[config.mk]
export PLATFORM = ihp-sg13g2
export DESIGN_NAME = bus_arbiter
export DESIGN_NICKNAME = d
export VERILOG_FILES = /design/src/rtl/cpu_bus_pkg.sv /design/src/rtl/eight_bit_mux.sv /design/src/rtl/bus_arbiter.sv
export SDC_FILE = /design/constraint.sdc
export NUM_CORES = 1
export LEC_CHECK = 0
export BUFFER_PORTS_ARGS = -buffer_cell sg13g2_buf_2
export CORE_MARGIN = 20
export CORE_UTILIZATION = 30
export CTS_CLUSTER_DIAMETER = 80
export DETAILED_ROUTE_END_ITERATION = 6
export PLACE_DENSITY = 0.51
export SYNTH_ARGS = -nofsm -noshare
export SYNTH_HDL_FRONTEND = slang
export SYNTH_SLANG_ARGS = --single-unit
[constraint.sdc]
create_clock -name clk -period 4.2 [get_ports clk]
set_clock_uncertainty 0.15 [all_clocks]
set_input_delay 0.84 -clock clk [delete_from_list [all_inputs] [get_ports clk]]
set_output_delay 0.84 -clock clk [all_outputs]
set_load 0.1 [all_outputs]
[src/rtl/cpu_bus_pkg.sv]
// Shared definitions for the CPU internal data bus: arbiter state encoding
// and the default bus width.
package cpu_bus_pkg;

  typedef enum logic [1:0] {
    IDLE = 2'b00,
    OWN0 = 2'b01,
    OWN1 = 2'b10
  } state_t;

  localparam int BUS_WIDTH = 8;

endpackage

[src/rtl/eight_bit_mux.sv]
// 2:1 byte mux feeding the internal data bus; control=0 passes in1, control=1 passes in2.
module eight_bit_mux #(
  parameter int WIDTH = 8
) (
  input  logic             control,
  input  logic [WIDTH-1:0] in1,
  input  logic [WIDTH-1:0] in2,
  output logic [WIDTH-1:0] out
);

  assign out = control ? in2 : in1;

endmodule

[src/rtl/bus_arbiter.sv]
// Round-robin owner of the internal data bus with a per-grant beat quota and a
// registered valid/ready output stage towards the downstream write port.
module bus_arbiter
  import cpu_bus_pkg::*;
#(
  parameter int WIDTH     = BUS_WIDTH,
  parameter int MAX_BEATS = 4
) (
  input  logic             clk,
  input  logic             reset,
  input  logic             req0,
  input  logic [WIDTH-1:0] data0,
  output logic             ack0,
  input  logic             req1,
  input  logic [WIDTH-1:0] data1,
  output logic             ack1,
  output logic             sel,
  output logic [WIDTH-1:0] out_data,
  output logic             out_valid,
  input  logic             out_ready,
  output logic             busy
);

  localparam int CW = $clog2(MAX_BEATS + 1);
  localparam logic [CW-1:0] LAST_BEAT = CW'(MAX_BEATS - 1);

  state_t          state, state_next;
  logic [CW-1:0]   count, count_next;
  logic            last_served, last_served_next;
  logic            sel_next;
  logic            space;
  logic            ack;
  logic            owner_req;
  logic            other_req;
  logic            owner_id;
  state_t          other_state;
  logic [WIDTH-1:0] mux_out;

  eight_bit_mux #(
    .WIDTH(WIDTH)
  ) u_mux (
    .control(sel),
    .in1    (data0),
    .in2    (data1),
    .out    (mux_out)
  );

  // State register together with the beat counter and output stage.
  always_ff @(posedge clk or posedge reset) begin
    if (reset) begin
      state       <= IDLE;
      sel         <= 1'b0;
      count       <= '0;
      last_served <= 1'b1;
      out_data    <= '0;
      out_valid   <= 1'b0;
    end else begin
      state       <= state_next;
      sel         <= sel_next;
      count       <= count_next;
      last_served <= last_served_next;
      if (ack) begin
        out_data  <= mux_out;
        out_valid <= 1'b1;
      end else if (out_ready) begin
        out_valid <= 1'b0;
      end
    end
  end

  assign owner_id    = (state == OWN1);
  assign owner_req   = owner_id ? req1 : req0;
  assign other_req   = owner_id ? req0 : req1;
  assign other_state = owner_id ? OWN0 : OWN1;

  always_comb begin
    state_next       = state;
    count_next       = count;
    last_served_next = last_served;
    case (state)
      IDLE: begin
        if (req0 && req1) begin
          state_next = last_served ? OWN0 : OWN1;
        end else if (req0) begin
          state_next = OWN0;
        end else if (req1) begin
          state_next = OWN1;
        end
      end
      OWN0, OWN1: begin
        // An owner dropping req, with or without a beat in flight, gives up the bus.
        if (!owner_req) begin
          state_next       = other_req ? other_state : IDLE;
          last_served_next = owner_id;
          count_next       = '0;
        end else if (ack) begin
          if (count == LAST_BEAT) begin
            count_next = '0;
            if (other_req) begin
              state_next       = other_state;
              last_served_next = owner_id;
            end
          end else begin
            count_next = count + 1'b1;
          end
        end
      end
      default: state_next = IDLE;
    endcase
    // sel follows the owner on entry and holds its last value while idle.
    case (state_next)
      OWN0:    sel_next = 1'b0;
      OWN1:    sel_next = 1'b1;
      default: sel_next = sel;
    endcase
  end

  always_comb begin
    space = !out_valid || out_ready;
    ack0  = (state == OWN0) && req0 && space;
    ack1  = (state == OWN1) && req1 && space;
    ack   = ack0 || ack1;
    busy  = (state != IDLE);
  end

endmodule

== Word-level counts from Yosys, hierarchy flattened ==
Index checks and enable logic that the tools add are counted.
Cells by class
  add/subtract/negate cells: 1
  $mul: 0
  divide/modulo/power cells: 0
  magnitude comparators: 0
  equality and inequality tests: 8
  shift operators: 0
  mux-type cells: 24
  bitwise operators: 0
  reductions and logical operators: 15
Operators by type and width (number)
  $mux W2: 10
  $mux W3: 3
  $mux W1: 8
  $mux W8: 1
  $reduce_bool A2 Y1: 3
  $logic_and A1 B1 Y1: 5
  $eq A2 B1 Y1 const B: 2
  $eq A2 B2 Y1 const B: 2
  $ne A2 B1 Y1 const B: 2
  $pmux W2 S2: 1
  $reduce_and A4 Y1: 1
  $add A3 B1 Y3 const B: 1
  $eq A3 B2 Y1 const B: 1
  $logic_not A2 Y1: 1
  $logic_or A1 B1 Y1: 2
  $ne A2 B2 Y1 const B: 1
  $pmux W1 S2: 1
  $reduce_and A2 Y1: 1
  $reduce_or A2 Y1: 1
  $logic_not A1 Y1: 1
Word-level totals
  flip-flop bits (word level): 16
  latch bits: 0
  bits in writable memories: 0
  memory bits (read-only): 0
  input port bits: 21
  word-level logic and storage cells: 54
  memories kept: 0

== Depth between registers and ports, before layout ==
Gate-level depths: netlist of the first run.
  word-level depth: 9
  mapped depth: 7

== Modules after synthesis ==
A second synthesis of the first run with hierarchy kept.
Unflattened totals
  cell total of the unflattened synthesis: 89
  area total of the unflattened synthesis: 1651.1 um^2
Modules (own cells, without submodules)
  bus_arbiter: instances 1, cells an instance 80, area each 1460.6 um^2, sequential area each 783.8 um^2
  eight_bit_mux: instances 1, cells an instance 9, area each 190.5 um^2, sequential area each 0.0 um^2

== Worst setup path after synthesis of the first run ==
Ideal clock, no wire load.
  path type: input -> output
  start: in req1
  end: out ack1
  arrival: 1614 ps
  setup slack: 1596 ps
  stages: 2
  cell sequence: nand3b_1 > nor2_1
On the way
  word-level cells in the longest chain between the ends: 2
RTL lines
  start: declaration: RTL line bus_arbiter.sv:14  | input logic req1,
  $logic_and A1 B1 Y1 (2 in a row): RTL line bus_arbiter.sv:121  | ack1 = (state == OWN1) && req1 && space;
  end: declaration: RTL line bus_arbiter.sv:16  | output logic ack1,
Every way passes these cells.

== Worst setup path in the final report of the first run ==
Ends and elaborated chain as after synthesis.

==> impl_metrics.py, run 1 <==
metrics = {
    "run_status": {
        "status": "finished clean",
    },
    "timing": {
        "finalSetupViolations": 0,
        "period_share_pct": 57.0,
        "drv_fanout": 0,
        "slew_headroom_pct": 85.1,
        "tightestPinTransition_ns": 0.373,
        "timing.fmax_mhz": 418,
        "rsz0062_at_grt": "no",
        "fin_setup_tns_ns": 0,
        "drv_slew": 0,
        "min_period_ns": 2.39,
        "worst_slack_ns": 1.81,
        "hold_violations": 0,
    },
    "logic_synthesis": {
        "yosysUniqueCellTypes": 25,
        "synth_area_um2": 1640,
        "synth.top_cell.area_share_pct": 47.8,
        "syn_nets": 129,
        "yosysSeqAreaShare_pct": 47.8,
        "syn_inst": 108,
        "synth_flop_cell": "dfrbpq_1",
        "synth_warnings": 1,
        "ys_ff_latch": 16,
        "synthTopCellsByCount": "22 x a21oi_1, 16 x dfrbpq_1, 13 x nor2_1",
        "yosys.area.top_type": "dfrbpq_1",
        "synth_area_leaders": "dfrbpq_1 48%, a21oi_1 12%, nor2_1 5.8%, nor2b_1 5.5%, o21ai_1 3.9%",
        "synth_most_common_cell": "a21oi_1",
        "syn_avg_cell_area_um2": 15.2,
    },
    "cts": {
        "cts_tree": "done",
        "postCtsSetupBuffers": 0,
        "htree_num_levels": 2,
        "cts.sinks": 16,
        "insertion_delay_ns": 0.18,
        "postCtsHoldBufs": 0,
        "cts_made_buffers": 5,
        "cts_root_buf": "buf_4",
        "cts.clk_slew.worst_paths_ns": 0.04,
        "cts_buffer_depth": 2,
        "post_cts_resized": 0,
    },
    "grt": {
        "grt_pass1_wl_um": 5470,
        "grt_use_total_pct": 4.05,
        "grt_max_degree": 9,
        "antenna_found_initial": 0,
        "grt_pass1_vias": 904,
        "grt_overflow_total": 0,
    },
    "layout": {
        "fillers": 348,
        "drive_gt1_share_pct": 27.7,
        "syn_to_final_growth_pct": 22.1,
        "final_area_um2": 2000,
        "multiInputGateArea_um2": 740,
        "utilization_pct": 40.1,
        "ff_latch_area_um2": 784,
        "fin_nets": 171,
        "antenna_cells": 0,
    },
    "die": {
        "pin_count": 34,
        "dieArea_um2": 13000,
        "placementRows": 18,
        "initial_core_util_pct": 32.8,
        "fp.dieW_um": 114,
        "die-height_um": 114,
        "core-area_um2": 5000,
        "taps": 0,
    },
    "drt": {
        "viasPerCell": 5.57,
        "first_pass_iters": 4,
        "routed_wl_um": 3460,
        "post_drt_wl_per_cell_um": 23.3,
        "num_vias": 825,
        "ant_nets": 0,
        "drtIter0Drc": 29,
        "drc_errors": 0,
    },
    "worst_setup_path": {
        "path_class": "in -> out",
        "cp_data_required_time_ns": 3.21,
        "crit_fanout": 6,
        "cp-end-kind": "output pin",
        "arrival_ns": 1.40,
        "start_kind": "input pin",
    },
    "placement": {
        "io_buffers": 33,
        "gp_congestion": 0.505,
        "dp_slack_ns": 1.80,
        "dp_hpwl_um": 2780,
        "placed_area_um2": 1930,
    },
    "worst_hold_path": {
        "hold_class": "reg -> reg",
    },
    "power_and_ir_drop": {
        "ir_worst_vdd_v": 0.00235,
        "leakagePower_nw": 190,
        "powerDensity_nw_per_um2": 325,
    },
    "run": {
        "max_cap_viol_count": 0,
    },
}
==> final cells by class <==
type,instances,share of cell area (%)
flip-flops and latches,16,39.1
multi-input cells,77,37.0
repair buffers,41,17.8
clock buffers,5,3.62
inverters,9,2.45
==> state kept, by name, indices dropped and copies added (netlist names) <==
name         flops
out_valid        1
state            2
count            3
out_data         8
sel              1
last_served      1
==> worst paths after layout <==
check / from / cells past startpoint / endpoint / slack (ns)
worst max-delay path: req1 / 4 / ack1 / 1.81
worst min-delay path: count[2] / 2 / count[2] / 0.13
worst max register to register: state[1] / 6 / sel / 2.51
worst min register to register: count[2] / 2 / count[2] / 0.13
max in group asynchronous: reset / 3 / count[0] / 2.86
min in group asynchronous: reset / 2 / out_data[4] / 0.72
==> layout by cell type (no fill, tap or decap), drive strengths merged <==
cell type / instances
o21ai: 7
nand3b: 2
or4: 1
or2: 4
mux2: 2
nor2: 13
nand2b: 1
xnor2: 1
buf: 46
a21o: 1
dfrbpq: 16
and4: 1
inv: 9
a221oi: 3
nand2: 5
nor2b: 10
and3: 1
nand4: 1
nand3: 1
nor3: 1
a21oi: 22
==> power breakdown <==
part | total [mW] | switching (mW) | internal, mW
Combinational | 0.277 | 0.214 | 0.0630
Sequential | 0.293 | 0.0193 | 0.274
Clock | 0.0803 | 0.0366 | 0.0436
Total | 0.650 | 0.270 | 0.380
==> per-stage QoR <==
stage	hold WS [ns]	std cells	total power [mW]
2_1_floorplan	0.106	108	0.517
3_3_place_gp	0.120	143	0.574
3_5_place_dp	0.120	143	0.574
4_1_cts	0.133	148	0.657
5_1_grt	0.156	148	0.682
6_report	0.133	148	0.650
==> critical path, stage by stage <==
cell and delay (ns):
buf_2 0.09, nand3b_1 0.16, nor2_1 0.09, buf_2 0.23
==> routing by layer <==
| layer | routed length (µm) | track usage, % | vias up | share of wire (%) |
|---|---|---|---|---|
| Metal4 | 35 | 0 | 0 | 1.0 |
| Metal2 | 1960 | 10.2 | 361 | 57 |
| Metal3 | 1460 | 6.42 | 4 | 42 |
| Metal1 | - | - | 460 | - |
| Metal5 | 0 | 0 | - | 0 |
==> cell families (layout without fill, tap and decap cells) <==
| group | after synthesis | count (layout) | synth area share [%] |
|---|---|---|---|
| AO/OA/AOI/OAI | 33 | 33 | 19.5 |
| XOR/XNOR | 1 | 1 | 0.885 |
| buffers and inverters | 15 | 55 | 7.08 |
| flip-flops | 16 | 16 | 47.8 |
| multiplexers | 2 | 2 | 2.21 |
| AND/OR/NAND/NOR | 41 | 41 | 22.6 |
No activity file was read; power rests on OpenSTA's default activity.
==> run 2, diff against run 1 <==
==> constraint.sdc (replaced) <==
create_clock -name clk -period 2.3 [get_ports clk]
set_clock_uncertainty 0.15 [all_clocks]
set_input_delay 0.46 -clock clk [delete_from_list [all_inputs] [get_ports clk]]
set_output_delay 0.46 -clock clk [all_outputs]
set_load 0.1 [all_outputs]
==> impl_metrics.py, run 2 (same netlist as run 1, synthesis figures left out) <==
metrics = {
    "run_status": {
        "status": "finished clean",
    },
    "cts": {
        "cts.sinks": 16,
        "cts_root_buf": "buf_4",
        "htree_num_levels": 2,
        "cts_buffer_depth": 2,
        "insertion_delay_ns": 0.18,
        "cts.clk_slew.worst_paths_ns": 0.04,
        "post_cts_resized": 0,
        "postCtsHoldBufs": 0,
        "postCtsSetupBuffers": 0,
        "cts_tree": "done",
        "cts_made_buffers": 5,
    },
    "power_and_ir_drop": {
        "power.clock.fraction_pct": 12.0,
        "combPwrFrac_pct": 42.8,
        "total_power_mw": 1.18,
        "pwr-share-seq_pct": 45.2,
        "powerDensity_nw_per_um2": 591,
        "leakagePower_nw": 192,
        "netSwitchingFraction_pct": 41.3,
        "power_switching_uw": 489,
        "ir_worst_vdd_v": 0.00563,
        "power.internal_uw": 695,
    },
    "die": {
        "fp.dieW_um": 114,
        "die-height_um": 114,
        "core-area_um2": 5000,
        "placementRows": 18,
        "pin_count": 34,
        "dieArea_um2": 13000,
        "taps": 0,
        "initial_core_util_pct": 32.8,
    },
    "worst_hold_path": {
        "hp-start": "count[2]",
        "hold_class": "reg -> reg",
    },
    "drt": {
        "first_pass_iters": 4,
        "num_vias": 813,
        "drtIter0Drc": 42,
        "viasPerCell": 5.49,
        "drc_errors": 0,
        "ant_nets": 0,
        "post_drt_wl_per_cell_um": 23.6,
        "routed_wl_um": 3500,
    },
    "grt": {
        "grt_pass1_vias": 888,
        "grt_use_total_pct": 4.02,
        "grt_pass1_wl_um": 5450,
        "grt_overflow_total": 0,
        "antenna_found_initial": 0,
        "grt_max_degree": 9,
    },
    "worst_setup_path": {
        "path_class": "reg -> reg",
        "arrival_ns": 1.64,
        "reg2reg_slack_ns": 0.57,
        "crit_fanout": 8,
        "path_cells": "buf_1, nand3b_1, a221oi_1, nand4_1, and3_1, or4_1",
        "start_kind": "flop",
        "cp_data_required_time_ns": 2.22,
        "cp-startpoint": "state[1]",
        "crit_path_max_incr_delay_ns": 0.39,
        "cpMaxStageDelayCell": "a221oi_1",
        "reg2reg_from": "state[1]",
        "cp-end-kind": "flop",
    },
    "timing": {
        "fin_setup_tns_ns": 0,
        "rsz0062_at_grt": "no",
        "finalSetupViolations": 0,
        "drv_fanout": 0,
        "slew_headroom_pct": 84.7,
        "min_period_ns": 1.73,
        "drv_slew": 0,
        "hold_violations": 0,
        "tightestPinTransition_ns": 0.383,
        "period_share_pct": 75.1,
        "timing.fmax_mhz": 579,
    },
    "layout": {
        "largest-register": "out_data",
        "syn_to_final_growth_pct": 22.1,
        "multiInputGateArea_um2": 740,
        "top_regs": "out_data (8), count (3), state (2)",
        "final_common_cell": "buf_2",
        "drive_gt1_share_pct": 27.7,
        "antenna_cells": 0,
        "fin_nets": 171,
        "fillers": 341,
        "largest_reg_flops": 8,
        "ff_latch_area_um2": 784,
        "utilization_pct": 40.1,
        "most-common-layout-cells": "33 x buf_2, 22 x a21oi_1, 16 x dfrbpq_1, 13 x nor2_1, 10 x nor2b_1",
    },
    "placement": {
        "dp_hpwl_um": 2870,
        "gp_congestion": 0.506,
        "io_buffers": 33,
    },
    "run": {
        "max_cap_viol_count": 0,
    },
}
[run 2: layer usage]
| metal | track usage, % | wire length (µm) | vias to the layer above |
|---|---|---|---|
| Metal4 | 0 | 38 | 0 |
| Metal3 | 5.93 | 1380 | 10 |
| Metal1 | - | - | 461 |
| Metal2 | 10.8 | 2080 | 342 |
| Metal5 | 0 | 0 | - |
[run 2: per-stage QoR]
step                instance area (µm²)  std cells  worst slack (ns)  hold WS (ns)
finish                             2000        148             0.572         0.145
floorplan                          1640        108             0.456         0.106
CTS                                2000        148             0.569         0.146
detailed placement                 1930        143             0.423         0.136
global placement                   1930        143             0.503         0.133
global route                       2000        148             0.454         0.168
[run 2: area by class of cell]
class	count	share of cell area [%]
multi-input cells	77	37.0
flip-flops and latches	16	39.1
clock buffers	5	3.62
inverters	9	2.45
repair buffers	41	17.8
[run 2: critical path: cells and delay by family, from the launching register on]
family                 cells  cell delay (ns)
and+or+nand+nor            4             0.70
AOI/OAI and AO/OA          1             0.39
DFF                        1             0.20
buffers and inverters      1             0.17
[run 2: worst paths after layout]
path | endpoint | cells past startpoint
worst max register to register | sel | 6
worst min-delay path | count[2] | 2
worst min register to register | count[2] | 2
worst max-delay path | sel | 6
max in group asynchronous | count[1] | 3
min in group asynchronous | out_data[2] | 2
[run 2: power by group through the flow]
| stage | clock network (mW) | registers (mW) | logic (mW) |
|---|---|---|---|
| 2_1_floorplan | 0 | 0.791 | 0.152 |
| 3_3_place_gp | 0 | 0.538 | 0.509 |
| 3_5_place_dp | 0 | 0.540 | 0.512 |
| 4_1_cts | 0.147 | 0.538 | 0.512 |
| 5_1_grt | 0.160 | 0.545 | 0.538 |
| 6_report | 0.142 | 0.535 | 0.506 |
